===== src/rtl/restoring_div_seq_ctrl_if.sv =====
// Operand/result handshake bundle for the sequential restoring divider.
// The divider core is the slave; the requesting engine and result consumer together form the master side.
interface restoring_div_seq_ctrl_if #(
  parameter int unsigned N = 4,
  parameter int unsigned M = 2
);
  localparam int unsigned Q = N - M + 1;

  logic         in_valid;
  logic         in_ready;
  logic [N-1:0] in_dividend;
  logic [M-1:0] in_divisor;
  logic         abort;
  logic         out_valid;
  logic         out_ready;
  logic [Q-1:0] out_q;
  logic [N-1:0] out_rem;
  logic         out_dz;
  logic         out_ovf;
  logic         busy;

  modport slave (
    input  in_valid, in_dividend, in_divisor, abort, out_ready,
    output in_ready, out_valid, out_q, out_rem, out_dz, out_ovf, busy
  );

  modport master (
    output in_valid, in_dividend, in_divisor, abort, out_ready,
    input  in_ready, out_valid, out_q, out_rem, out_dz, out_ovf, busy
  );
endinterface


===== src/rtl/restoring_div_seq_ctrl.sv =====
// Sequential restoring divider: one quotient bit per RUN cycle, valid/ready on both sides,
// divide-by-zero and quotient overflow flagged up front instead of iterating.
module restoring_div_seq_ctrl #(
  parameter int unsigned N = 4,
  parameter int unsigned M = 2
) (
  input  logic                    clk,
  input  logic                    rst,
  restoring_div_seq_ctrl_if.slave bus
);
  localparam int unsigned Q  = N - M + 1;
  localparam int unsigned W  = N + 1;
  localparam int unsigned SW = (Q > 1) ? $clog2(Q) : 1;

  typedef enum logic [1:0] {S_IDLE, S_RUN, S_DONE} state_t;

  state_t         r_state;
  logic [W-1:0]   r_r;
  logic [M-1:0]   r_d;
  logic [SW-1:0]  r_step;
  logic [Q-1:0]   r_q;
  logic           r_in_ready;
  logic           r_out_valid;
  logic           r_busy;
  logic [Q-1:0]   r_out_q;
  logic [N-1:0]   r_out_rem;
  logic           r_out_dz;
  logic           r_out_ovf;

  logic [W-1:0]   w_dvd_ext;
  logic [W-1:0]   w_dvs_shq;
  logic [W-1:0]   w_trial;
  logic [W-1:0]   w_t;
  logic           w_t_neg;
  logic [Q-1:0]   w_q_next;
  logic [N-1:0]   w_rem_next;

  // D<<Q spans exactly M+Q = N+1 bits, so the overflow compare never loses divisor bits.
  assign w_dvd_ext = {1'b0, bus.in_dividend};
  assign w_dvs_shq = {{(W-M){1'b0}}, bus.in_divisor} << Q;
  assign w_trial   = {{(W-M){1'b0}}, r_d} << r_step;
  assign w_t       = r_r - w_trial;
  assign w_t_neg   = w_t[W-1];

  always_comb begin
    w_q_next = r_q;
    for (int unsigned i = 0; i < Q; i++) begin
      if (r_step == SW'(i)) w_q_next[i] = ~w_t_neg;
    end
    w_rem_next = w_t_neg ? r_r[N-1:0] : w_t[N-1:0];
  end

  always_ff @(posedge clk) begin
    if (rst) begin
      r_state     <= S_IDLE;
      r_r         <= '0;
      r_d         <= '0;
      r_step      <= '0;
      r_q         <= '0;
      r_in_ready  <= 1'b1;
      r_out_valid <= 1'b0;
      r_busy      <= 1'b0;
      r_out_q     <= '0;
      r_out_rem   <= '0;
      r_out_dz    <= 1'b0;
      r_out_ovf   <= 1'b0;
    end else begin
      case (r_state)
        S_IDLE: begin
          if (bus.in_valid) begin
            r_r        <= w_dvd_ext;
            r_d        <= bus.in_divisor;
            r_step     <= SW'(Q - 1);
            r_q        <= '0;
            r_in_ready <= 1'b0;
            r_busy     <= 1'b1;
            if (bus.in_divisor == '0) begin
              r_out_dz    <= 1'b1;
              r_out_ovf   <= 1'b0;
              r_out_q     <= '1;
              r_out_rem   <= bus.in_dividend;
              r_out_valid <= 1'b1;
              r_state     <= S_DONE;
            end else if (w_dvd_ext >= w_dvs_shq) begin
              r_out_dz    <= 1'b0;
              r_out_ovf   <= 1'b1;
              r_out_q     <= '1;
              r_out_rem   <= bus.in_dividend;
              r_out_valid <= 1'b1;
              r_state     <= S_DONE;
            end else begin
              r_out_dz  <= 1'b0;
              r_out_ovf <= 1'b0;
              r_state   <= S_RUN;
            end
          end
        end
        S_RUN: begin
          if (bus.abort) begin
            r_in_ready <= 1'b1;
            r_busy     <= 1'b0;
            r_state    <= S_IDLE;
          end else begin
            r_q <= w_q_next;
            if (!w_t_neg) r_r <= w_t;
            if (r_step == '0) begin
              r_out_q     <= w_q_next;
              r_out_rem   <= w_rem_next;
              r_out_valid <= 1'b1;
              r_state     <= S_DONE;
            end else begin
              r_step <= r_step - 1'b1;
            end
          end
        end
        S_DONE: begin
          if (bus.out_ready || bus.abort) begin
            r_out_valid <= 1'b0;
            r_in_ready  <= 1'b1;
            r_busy      <= 1'b0;
            r_state     <= S_IDLE;
          end
        end
        default: begin
          r_in_ready  <= 1'b1;
          r_out_valid <= 1'b0;
          r_busy      <= 1'b0;
          r_state     <= S_IDLE;
        end
      endcase
    end
  end

  assign bus.in_ready  = r_in_ready;
  assign bus.out_valid = r_out_valid;
  assign bus.busy      = r_busy;
  assign bus.out_q     = r_out_q;
  assign bus.out_rem   = r_out_rem;
  assign bus.out_dz    = r_out_dz;
  assign bus.out_ovf   = r_out_ovf;
endmodule


===== src/flat_wrapper.sv =====
// flat-port wrapper written by rule: the top's interface ports become plain ports
module restoring_div_seq_ctrl_flat 
#(
  parameter int unsigned N = 4,
  parameter int unsigned M = 2
)
  (clk, rst, bus_in_valid, bus_in_dividend, bus_in_divisor, bus_abort, bus_out_ready, bus_in_ready, bus_out_valid, bus_out_q, bus_out_rem, bus_out_dz, bus_out_ovf, bus_busy);
  restoring_div_seq_ctrl_if #(.N(N), .M(M)) bus_i ();
  input  logic clk;
  input  logic rst;
  input wire logic [$bits(bus_i.in_valid)-1:0] bus_in_valid;
  input wire logic [$bits(bus_i.in_dividend)-1:0] bus_in_dividend;
  input wire logic [$bits(bus_i.in_divisor)-1:0] bus_in_divisor;
  input wire logic [$bits(bus_i.abort)-1:0] bus_abort;
  input wire logic [$bits(bus_i.out_ready)-1:0] bus_out_ready;
  output wire logic [$bits(bus_i.in_ready)-1:0] bus_in_ready;
  output wire logic [$bits(bus_i.out_valid)-1:0] bus_out_valid;
  output wire logic [$bits(bus_i.out_q)-1:0] bus_out_q;
  output wire logic [$bits(bus_i.out_rem)-1:0] bus_out_rem;
  output wire logic [$bits(bus_i.out_dz)-1:0] bus_out_dz;
  output wire logic [$bits(bus_i.out_ovf)-1:0] bus_out_ovf;
  output wire logic [$bits(bus_i.busy)-1:0] bus_busy;
  assign bus_i.in_valid = bus_in_valid;
  assign bus_i.in_dividend = bus_in_dividend;
  assign bus_i.in_divisor = bus_in_divisor;
  assign bus_i.abort = bus_abort;
  assign bus_i.out_ready = bus_out_ready;
  assign bus_in_ready = bus_i.in_ready;
  assign bus_out_valid = bus_i.out_valid;
  assign bus_out_q = bus_i.out_q;
  assign bus_out_rem = bus_i.out_rem;
  assign bus_out_dz = bus_i.out_dz;
  assign bus_out_ovf = bus_i.out_ovf;
  assign bus_busy = bus_i.busy;
  restoring_div_seq_ctrl #(.N(N), .M(M)) u_core (.clk(clk), .rst(rst), .bus(bus_i));
endmodule

===== config.mk =====
export PLATFORM = ihp-sg13g2
export DESIGN_NAME = restoring_div_seq_ctrl_flat
export DESIGN_NICKNAME = d
export VERILOG_FILES = /design/src/rtl/restoring_div_seq_ctrl_if.sv /design/src/rtl/restoring_div_seq_ctrl.sv /design/src/flat_wrapper.sv
export SDC_FILE = /design/constraint.sdc
export NUM_CORES = 1
export LEC_CHECK = 0
export BUFFER_PORTS_ARGS = -buffer_cell sg13g2_buf_2
export CAP_MARGIN = 10
export CORE_AREA = 17 17 88 91
export CTS_BUF_LIST = sg13g2_buf_2
export CTS_CLUSTER_SIZE = 4
export DETAILED_ROUTE_END_ITERATION = 8
export DIE_AREA = 0 0 105 108
export PLACE_DENSITY = 0.86
export SYNTH_ARGS = -nofsm -noshare
export SYNTH_HDL_FRONTEND = slang
export SYNTH_SLANG_ARGS = --single-unit

===== constraint.sdc =====
create_clock -name clk -period 2.34 [get_ports clk]
set_input_delay 0.117 -clock clk [delete_from_list [all_inputs] [get_ports clk]]
set_output_delay 0.117 -clock clk [all_outputs]
set_load 0.02 [all_outputs]

# Word level (Yosys, flattened, before mapping)
# Cells that the tools add are included.
word_totals:
  ff_bits: 26
  input_bits: 11
  output_inout_bits: 12
  word_cells: 94
op_classes:
  n_addsub: 2
  n_lt_le_gt_ge: 1
  n_eq_ne: 13
  shifts: 1
  mux: 51
  bitwise: 1
  reduce_logical: 13
ops:
  columns: ["op", "n"]
  rows:
  - ["2-to-1 mux 4 bit", 6]
  - ["2-to-1 mux 3 bit", 7]
  - ["2-to-1 mux 2 bit", 9]
  - ["2-to-1 mux 1 bit", 17]
  - ["2-to-1 mux 5 bit", 3]
  - ["one-hot mux 3 bit (2 select lines)", 2]
  - ["inequality test 2 bit, second input constant", 5]
  - ["one-hot mux 5 bit (2 select lines)", 1]
  - ["AND reduction 5 bit", 2]
  - ["one-hot mux 1 bit (3 select lines)", 3]
  - ["AND reduction 3 bit", 3]
  - ["one-hot mux 4 bit (2 select lines)", 1]
  - ["AND reduction 4 bit", 2]
  - ["logical NOT 2 bit", 3]
  - ["one-hot mux 2 bit (3 select lines)", 1]
  - [">= comparator 4 x 5 -> 1 bit", 1]
  - ["<< shifter 2 x 2 -> 5 bit", 1]
  - ["subtractor 5 bit", 1]
  - ["equality test 2 x 1 -> 1 bit, second input constant", 2]
  - ["equality test 2 bit, second input constant", 2]
  - ["inequality test 2 x 1 -> 1 bit, second input constant", 2]
  - ["one-hot mux 2 bit (2 select lines)", 1]
  - ["inequality test 3 x 1 -> 1 bit, second input constant", 1]
  - ["inequality test 3 x 2 -> 1 bit, second input constant", 1]
  - ["other kinds (5)", 5]

# Depth between registers and ports, before layout
# Gate-level depths: netlist of run 1.
logic_depth:
  ltp_word: 7
  mapped_depth: 8
  ltp_nobuf: 7

# Worst setup path after synthesis of run 1
# OpenSTA, ideal clock, no wires.
synth_timing:
  kind: "reg-to-reg"
  start: "register u_core.r_step[0]"
  end: "register u_core.r_out_rem[1] (netlist: u_core.bus.out_rem[1])"
  setup_ns: 0.139
  t_arrival_ns: 1.159
  setup_slack_ns: 1.042
  path_stages_with_launch: 9
  path_cell_list: "dfrbpq_1 > buf_16 > nor2b_2 > nand4_1 > nand2_1 > and4_2 > xnor2_1 > a221oi_1 > a221oi_1"
synth_via:
  elab_chain_cells: 6
  word_cells_on_any_way: 9
synth_lines:
  columns: ["item", "line_no", "rtl"]
  rows:
  - ["start, declared", "restoring_div_seq_ctrl.sv:20", "logic [SW-1:0] r_step;"]
  - ["start signal, assigned", "restoring_div_seq_ctrl.sv:73", "r_step <= SW'(Q - 1);"]
  - ["start signal, assigned", "restoring_div_seq_ctrl.sv:112", "r_step <= r_step - 1'b1;"]
  - ["<< shifter 2 x 2 -> 5 bit", "restoring_div_seq_ctrl.sv:41", "assign w_trial = {{(W-M){1'b0}}, r_d} << r_step;"]
  - ["subtractor 5 bit", "restoring_div_seq_ctrl.sv:42", "assign w_t = r_r - w_trial;"]
  - ["2-to-1 mux 4 bit", "restoring_div_seq_ctrl.sv:50", "w_rem_next = w_t_neg ? r_r[N-1:0] : w_t[N-1:0];"]
  - ["2-to-1 mux 4 bit", "restoring_div_seq_ctrl.sv:106", "if (r_step == '0) begin"]
  - ["2-to-1 mux 4 bit", "restoring_div_seq_ctrl.sv:99", "if (bus.abort) begin"]
  - ["one-hot mux 4 bit (2 select lines)", "restoring_div_seq_ctrl.sv:68", "case (r_state)"]
  - ["end signal, assigned", "restoring_div_seq_ctrl.sv:81", "r_out_rem <= bus.in_dividend;"]
  - ["end signal, assigned", "restoring_div_seq_ctrl.sv:88", "r_out_rem <= bus.in_dividend;"]
  - ["end signal, assigned", "restoring_div_seq_ctrl.sv:108", "r_out_rem <= w_rem_next;"]
  - ["end, declared", "restoring_div_seq_ctrl.sv:26", "logic [N-1:0] r_out_rem;"]
# Parallel ways exist; a longest one is shown, timed or not. The select of a mux whose other input is x is not followed.
# A chain may end at the register's enable or synchronous reset.

# Worst setup path in the final report of run 1
# Ends and elaborated chain as after synthesis.

==> reports/results.md, run 1 <==
| Parameter | Reported | Unit |
|---|---|---|
| Critical-path maximum fanout | 7 | - |
| Commonest non-fill, non-tap cell in the layout | sg13g2_buf_2 | - |
| Clock period minus worst slack | 1.56 | ns |
| # Taps | 0 | - |
| Clock buffer depth | 2 | - |
| Post-place setup slack | 0.821 | ns |
| Area share of xor/xnor cells in the synthesized design | 0.0347 | - |
| Clock latency on the worst-skew pair | 0.20 | ns |
| Final cycle utilization of the critical path | 0.667 | - |
| Detailed-route wire length per cell | 20.8 | um |
| Largest net degree at the start of global routing | 9 | - |
| Number of buffers inserted by port buffering | 22 | - |
| DR iter-0 viols | 112 | - |
| Count of cells along the worst register-to-register path | 8 | - |
| Count of final max-slew check failures | 0 | - |
| Layout overhead on the synthesized area | 12.8 | % |
| CTS tree | built | - |
| Slowest stage cell on the critical path | sg13g2_dfrbpq_1 | - |
| Cell type contributing the most total cell area after synthesis | sg13g2_dfrbpq_1 | - |
| Cell area after synthesis | 2930 | sq um |
| Initial antenna violation count | 0 | - |
| Max-fanout violation count | 0 | - |
| Crit end category | flip-flop | - |
| Startpoint type of the worst setup path | flip-flop | - |
| Startpoint of the tightest hold check path | bus_in_divisor[0] | - |
| Final nets | 270 | - |
| Post-DP HPWL | 4380 | um |
| Count of buffer and inverter cells on the critical path | 2 | - |
| Total number of vias | 1514 | - |
| Number of flip-flops and latches in the synthesized netlist | 24 | - |
| Worst-case headroom to the max-slew limit | 0.844 | - |
| Minimum setup slack in the final design | 0.779 | ns |
| RSZ-0062 raised after global routing | no | - |
| Multiplexer share of the synthesized area | 0.0502 | - |
| Worst hold path cell count | 3 | - |
| Post-synthesis share of cell area spent on and, or, nand and nor gates | 0.270 | - |
| GPL Wtd Cong | 0.494 | - |
| Filler cell count | 301 | - |
| Sum of internal, switching and leakage power | 0.000944 | W |
| Global Route Usage Sum | 0.0693 | - |
| Number of iterations in the first detailed-routing pass | 4 | - |
| Number of top-level pins | 23 | - |
| Register-to-register setup slack | 0.78 | ns |
| Transition at the pin with the smallest max-transition slack | 0.392 | ns |
| Share of the synthesized area in compound gates (AO/OA/AOI/OAI) | 0.171 | - |
| Final Hold Violating Endpoints | 0 | - |
| Commonest cells after routing, fill and taps aside | sg13g2_buf_2 (27), sg13g2_nand2_1 (24), sg13g2_dfrbpq_1 (24), sg13g2_tiehi (24), sg13g2_o21ai_1 (21) | - |
| Static leakage power | 115 | nW |
| Via-per-instance ratio | 5.89 | - |
| Full die area | 11300 | sq um |
| Yosys warning total | 1 | - |
| Part of the Yosys area used for sequential elements | 0.402 | - |
| Average size of a mapped cell | 14.3 | sq um |
| Smallest hold slack | 0.111 | ns |
| Core footprint | 5070 | sq um |
| Worst setup skew after layout | 0.00355 | ns |
| Antenna cells | 0 | - |
| Cell mode on critical path | sg13g2_a221oi_1 | - |
| Crit Reg-Reg Endpoint | u_core.bus.out_rem[1] | - |
| Maximum achievable frequency | 640 | MHz |
| Data required, critical path | 2.41 | ns |
| Worst reg2reg path startpoint | u_core.r_step[0] | - |
| CTS Root Buffer Type | sg13g2_buf_2 | - |
| PostCTS Resize Cnt | 0 | - |
| Wire length of the first global-routing pass | 8830 | um |
| Total wire length after detailed routing | 5350 | um |
| Total negative setup slack | 0 | ns |
| Number of unique standard cell types used by synthesis | 32 | - |
| Number of hold buffers added after cts | 0 | - |
| Post-detailed-route count of antenna-violating nets | 0 | - |
| Run status | finished, final reports clean | - |
| P per Cell Area | 286 | nW/um^2 |
| Number of clock sinks | 24 | - |
| Vertical extent of the die | 108 | um |
| Biggest area contributors in the synthesized netlist | sg13g2_dfrbpq_1 (40%), sg13g2_o21ai_1 (6.5%), sg13g2_a21oi_1 (6.2%) | - |
| Row Count | 19 | - |
| Horizontal extent of the die | 105 | um |
| Fraction of final layout cells sized beyond drive strength 1 | 0.117 | - |
| DR DRC count | 0 | - |
| Dominant combinational cell family by area after synthesis | simple AND/OR/NAND/NOR gates | - |
| Synth top area share | 0.402 | - |
| Total of endpoints with negative setup slack in the final report | 0 | - |
| Register clock-pin slew on the reported worst setup and hold paths | 0.07 | ns |
| Level count of the clock H-tree | 2 | - |
| Number of post-CTS setup repair buffers | 0 | - |
| Peak supply drop | 2.42 | mV |
| Number of global-route vias before repair | 1491 | - |
| Highest cell delay on the worst timing path | 0.24 | ns |
| Critical path data arrival time | 1.63 | ns |
| Gate count of the mapped netlist | 205 | - |
| Count of max-cap constraint violations | 0 | - |
| Classification of the worst-slack hold path | primary input to flip-flop | - |
| Family with the most delay on the worst path | compound AO/OA/AOI/OAI gates | - |
| Hold worst-path end | u_core.r_d[0] | - |
| Total CTS buffers | 5 | - |
| Series of cell instances along the critical path | buf_1, inv_1, a21oi_1, or3_1, and4_2, xnor2_1, a221oi_1, a221oi_1 | - |
| Starting density of the core | 0.578 | - |
| Classification of the worst setup path | flip-flop to flip-flop | - |
| Residual overflow from global routing | 0 | - |
## report_power, final
part,switching (W),internal (W),total [W]
Clock,0.0000793,0.0000428,0.000122
Combinational,0.000123,0.0000846,0.000208
Sequential,0.0000179,0.000597,0.000615
## through the flow
step,instance area [sq um],cells,utilization
4_1_cts,3300,257,0.652
3_3_place_gp,3260,252,0.643
2_1_floorplan,3100,228,-
5_1_grt,3300,257,0.652
6_report,3300,257,0.652
3_5_place_dp,3260,252,0.643
## cells in the mapped netlist
library cell / n
sg13g2_o21ai_1: 21
sg13g2_mux2_2: 1
sg13g2_a21o_1: 1
sg13g2_and4_2: 1
sg13g2_or3_1: 2
sg13g2_xnor2_1: 5
sg13g2_nand3_1: 9
sg13g2_buf_2: 3
sg13g2_a21oi_1: 20
sg13g2_nand4_1: 4
sg13g2_or2_1: 3
sg13g2_nor4_1: 2
sg13g2_and4_1: 1
sg13g2_and2_1: 6
sg13g2_or4_1: 1
sg13g2_nand2_1: 24
sg13g2_buf_1: 6
sg13g2_mux2_1: 7
sg13g2_a221oi_1: 5
sg13g2_dfrbpq_1: 24
sg13g2_nor3_1: 9
sg13g2_a22oi_1: 4
sg13g2_nor2b_2: 1
sg13g2_tiehi: 1
sg13g2_buf_16: 1
sg13g2_nand2b_1: 3
sg13g2_nor2_1: 12
sg13g2_xor2_1: 2
sg13g2_nor2b_1: 9
sg13g2_inv_1: 14
sg13g2_buf_4: 1
sg13g2_nand3b_1: 2
## final cells by class
cell class | instances | area [sq um] | area share
multi-input cells | 155 | 1540 | 0.466
clock buffers | 5 | 45.4 | 0.0137
inverters | 14 | 76.2 | 0.0231
repair buffers | 35 | 294 | 0.0890
tie cells | 24 | 174 | 0.0527
flip-flops and latches | 24 | 1180 | 0.356
## worst max-delay path by stage
stage	slack [ns]	startpoint	to	cells past startpoint
2_1_floorplan	1.04	u_core.r_step[0]	u_core.bus.out_rem[1]	8
3_5_place_dp	0.82	u_core.r_step[0]	u_core.bus.out_rem[1]	8
4_1_cts	0.79	u_core.r_step[0]	u_core.bus.out_rem[1]	8
5_1_grt	0.64	u_core.r_step[0]	u_core.bus.out_rem[1]	8
6_report	0.78	u_core.r_step[0]	u_core.bus.out_rem[1]	8
3_3_place_gp	0.88	u_core.r_step[0]	u_core.bus.out_rem[1]	8
## sequential cells by signal (all words and copies together), names as in the netlist
signal                flops
u_core.bus.out_rem        4
u_core.bus.out_ovf        1
u_core.r_state            2
u_core.bus.out_dz         1
u_core.bus.out_valid      1
u_core.bus.out_q          3
u_core.r_r                4
u_core.r_step             2
u_core.bus.busy           1
u_core.r_d                2
u_core.r_q                2
u_core.bus.in_ready       1
## cells by family after synthesis
logic type | count (synthesis)
mux | 8
simple gates | 89
buf+inv | 25
compound gates | 51
flops | 24
xor+xnor | 7
other cells | 1
## per-layer routing
metal / routed length [um] / global-route usage / share of wire
Metal2: 2730 / 0.176 / 0.51
Metal3: 2340 / 0.106 / 0.44
Metal4: 287 / 0.00206 / 0.054
Metal5: 0 / 0 / 0
## worst register-to-register path, stage delays in order (launching register included)
cell and delay, ns:
sg13g2_dfrbpq_1 0.24, sg13g2_buf_1 0.17, sg13g2_inv_1 0.13, sg13g2_a21oi_1 0.12
sg13g2_or3_1 0.12, sg13g2_and4_2 0.21, sg13g2_xnor2_1 0.16, sg13g2_a221oi_1 0.13
sg13g2_a221oi_1 0.15
No activity file was read; power rests on OpenSTA's default activity.
==> inputs of run 2 (changes only) <==
--- a/config.mk
+++ b/config.mk
@@ -5,14 +5,15 @@
 export SDC_FILE = /design/constraint.sdc
 export NUM_CORES = 1
 export LEC_CHECK = 0
+export ABC_AREA = 1
 export BUFFER_PORTS_ARGS = -buffer_cell sg13g2_buf_2
 export CAP_MARGIN = 10
-export CORE_AREA = 17 17 88 91
+export CORE_AREA = 17 17 90 93
 export CTS_BUF_LIST = sg13g2_buf_2
 export CTS_CLUSTER_SIZE = 4
 export DETAILED_ROUTE_END_ITERATION = 8
-export DIE_AREA = 0 0 105 108
-export PLACE_DENSITY = 0.86
+export DIE_AREA = 0 0 107 110
+export PLACE_DENSITY = 0.81
 export SYNTH_ARGS = -nofsm -noshare
 export SYNTH_HDL_FRONTEND = slang
 export SYNTH_SLANG_ARGS = --single-unit
==> constraint.sdc (replaced) <==
create_clock -name clk -period 1.41 [get_ports clk]
set_input_delay 0.0705 -clock clk [delete_from_list [all_inputs] [get_ports clk]]
set_output_delay 0.0705 -clock clk [all_outputs]
set_load 0.02 [all_outputs]
==> run 2 against run 1 <==
Synthesized area shrank 7.4%. Largest power group unchanged. The run now ends with negative setup slack unresolved. Clock skew grew 0.010 ns. Global-route usage shrank 0.65 points.
==> reports/results.md, run 2 <==
| Parameter | Reported | Unit |
|---|---|---|
| Run status | complete, but fails checks | - |
| Violations in the final reports | negative setup slack | - |
| Initial antenna violation count | 0 | - |
| Total number of vias | 1514 | - |
| Cell type contributing the most total cell area after synthesis | sg13g2_dfrbpq_1 | - |
| DRT Metal2 WL | 2820 | um |
| Layout overhead on the synthesized area | 26.0 | % |
| Row Count | 19 | - |
| Register clock-pin slew on the reported worst setup and hold paths | 0.09 | ns |
| Minimum setup slack in the final design | -0.0149 | ns |
| CTS Root Buffer Type | sg13g2_buf_2 | - |
| DR DRC count | 0 | - |
| Gate count of the mapped netlist | 203 | - |
| Post-DP HPWL | 3970 | um |
| Worst-case headroom to the max-slew limit | 0.909 | - |
| Count of final max-slew check failures | 0 | - |
| Family with the most delay on the worst path | compound AO/OA/AOI/OAI gates | - |
| Highest cell delay on the worst timing path | 0.24 | ns |
| Total instance count after detailed placement | 258 | - |
| Detailed-route wire length per cell | 18.9 | um |
| Crit end category | flip-flop | - |
| Commonest cells after routing, fill and taps aside | sg13g2_nand2_1 (28), sg13g2_buf_2 (27), sg13g2_a21oi_1 (26) | - |
| Critical path data arrival time | 1.51 | ns |
| DR iter-0 viols | 123 | - |
| RSZ-0062 raised after global routing | yes | - |
| Clock period minus worst slack | 1.42 | ns |
| Number of flip-flops and latches in the synthesized netlist | 25 | - |
| Count of max-cap constraint violations | 0 | - |
| Antenna cells | 0 | - |
| Final std cells w/o fill | 277 | - |
| Number of global-route vias before repair | 1455 | - |
| Final nets | 287 | - |
| Total CTS buffers | 5 | - |
| Wire length of the first global-routing pass | 8290 | um |
| Filler cell count | 298 | - |
| Footprint of the multi-input gates | 1390 | sq um |
| Smallest hold slack | 0.0186 | ns |
| Level count of the clock H-tree | 2 | - |
| Most common library cells after synthesis | sg13g2_nand2_1 (38), sg13g2_a21oi_1 (32), sg13g2_nor2_1 (27) | - |
| Number of top-level pins | 23 | - |
| Critical-path maximum fanout | 5 | - |
| Transition at the pin with the smallest max-transition slack | 0.228 | ns |
| Post-detailed-route count of antenna-violating nets | 0 | - |
| Classification of the worst setup path | flip-flop to flip-flop | - |
| Yosys warning total | 1 | - |
| Residual overflow from global routing | 0 | - |
| Max-fanout violation count | 0 | - |
| Total of endpoints with negative setup slack in the final report | 2 | - |
| Peak supply drop | 5.38 | mV |
| Largest net degree at the start of global routing | 9 | - |
| Full die area | 11800 | sq um |
| Count of buffer and inverter cells on the critical path | 2 | - |
| Final Hold Violating Endpoints | 0 | - |
| Series of cell instances along the critical path | inv_4, nand2_2, o21ai_1, xnor2_1, o21ai_1, nand2_2, nand2_2, nand2_2, nand2_2, buf_8, a21oi_2, nand2_2, a21oi_2 | - |
| Routed wire length on Metal4 | 277 | um |
| Fraction of final layout cells sized beyond drive strength 1 | 0.253 | - |
| Total negative setup slack | -0.0229 | ns |
| Maximum achievable frequency | 702 | MHz |
| # Taps | 0 | - |
| Part of the Yosys area used for sequential elements | 0.452 | - |
| Vertical extent of the die | 110 | um |
| Average size of a mapped cell | 13.4 | sq um |
| Biggest area contributors in the synthesized netlist | sg13g2_dfrbpq_1 (45%), sg13g2_a21oi_1 (11%), sg13g2_nand2_1 (10%) | - |
| Number of unique standard cell types used by synthesis | 27 | - |
| Starting density of the core | 0.521 | - |
| CTS tree | built | - |
| Cell area after synthesis | 2710 | sq um |
| Metal3 Wirelength | 2130 | um |
| Most used standard cell by instance count after synthesis | sg13g2_nand2_1 | - |
| Data required, critical path | 1.49 | ns |
| GPL Wtd Cong | 0.473 | - |
| Post-place setup slack | -0.0202 | ns |
| Clock buffer depth | 2 | - |
| FF/Latch Area | 1230 | sq um |
| Most used DFF post-synth | sg13g2_dfrbpq_1 | - |
| Worst setup skew after layout | 0.0136 | ns |
| Global Route Usage Sum | 0.0628 | - |
| Classification of the worst-slack hold path | primary input to flip-flop | - |
| Startpoint type of the worst setup path | flip-flop | - |
| Core footprint | 5210 | sq um |
| Number of buffers inserted by port buffering | 22 | - |
| Static leakage power | 123 | nW |
| Synth top area share | 0.452 | - |
| Number of clock sinks | 25 | - |
| Horizontal extent of the die | 107 | um |
| Number of iterations in the first detailed-routing pass | 4 | - |
| Total wire length after detailed routing | 5240 | um |
| Slowest stage cell on the critical path | sg13g2_dfrbpq_2 | - |
| P per Cell Area | 592 | nW/um^2 |
| Cell mode on critical path | sg13g2_nand2_2 | - |
| Commonest non-fill, non-tap cell in the layout | sg13g2_nand2_1 | - |
| Via-per-instance ratio | 5.47 | - |
| Clock latency on the worst-skew pair | 0.22 | ns |
| Sum of internal, switching and leakage power | 0.00202 | W |
| Final cycle utilization of the critical path | 1.01 | - |
==> run 2: cell types whose count changed after synthesis, sizes merged, moves of 5 or more <==
| cell | before | now |
|---|---|---|
| o21ai | 21 | 14 |
| nor2b | 10 | 4 |
| buf | 11 | 4 |
| mux2 | 8 | 0 |
| a21oi | 20 | 34 |
| nor3 | 9 | 1 |
| nor2 | 12 | 30 |
| a221oi | 5 | 0 |
| inv | 14 | 23 |
| nand2 | 24 | 45 |
==> run 2: worst paths after layout <==
path                       start                    end  slack (ns)  cells after the start
min reg2reg  u_core.bus.in_ready    u_core.bus.in_ready        0.31                      2
max reg2reg     u_core.r_step[0]  u_core.bus.out_rem[3]       -0.01                     13
max             u_core.r_step[0]  u_core.bus.out_rem[3]       -0.01                     13
min                          rst      u_core.r_state[1]        0.02                      2
==> run 2: power breakdown <==
part | switching [W] | internal (W)
registers | 0.0000495 | 0.00109
logic | 0.000386 | 0.000254
clock network | 0.000161 | 0.0000781
==> run 2: cell families (layout without fill, tap and decap cells) <==
group,count (synthesis),after routing,share of synthesized area
buf+inv,27,77,0.0636
other cells,1,25,0.00268
xor+xnor,2,2,0.0107
simple gates,95,95,0.286
flops,25,25,0.452
compound gates,53,53,0.185
==> run 2: final cells by class <==
cell class,count,area share
multi-input combinational,150,0.408
tie,25,0.0531
clock buffer,5,0.0133
sequential,25,0.360
inverter,23,0.0393
clock inverter,3,0.00478
timing repair buffer,46,0.122
==> run 2: stage by stage <==
step / utilization / cell area [sq um]
2_1_floorplan: - / 2880
3_3_place_gp: 0.603 / 3140
3_5_place_dp: 0.603 / 3140
4_1_cts: 0.623 / 3240
5_1_grt: 0.656 / 3420
6_report: 0.656 / 3420
==> run 2: repair_timing <==
action,CTS,global route
setup endpoints to repair,8,10
setup buffers,4,6
hold endpoints to repair,0,1
hold buffers,0,1
gates resized for setup,5,21
pin swaps,4,12
==> run 2: per-layer routing <==
| layer | global-route usage | up-vias | part of all wire |
|---|---|---|---|
| Metal5 | 0 | - | 0.0025 |
| Metal4 | 0 | 5 | 0.053 |
| Metal3 | 0.0973 | 60 | 0.41 |
| Metal2 | 0.160 | 644 | 0.54 |
| Metal1 | - | 805 | - |
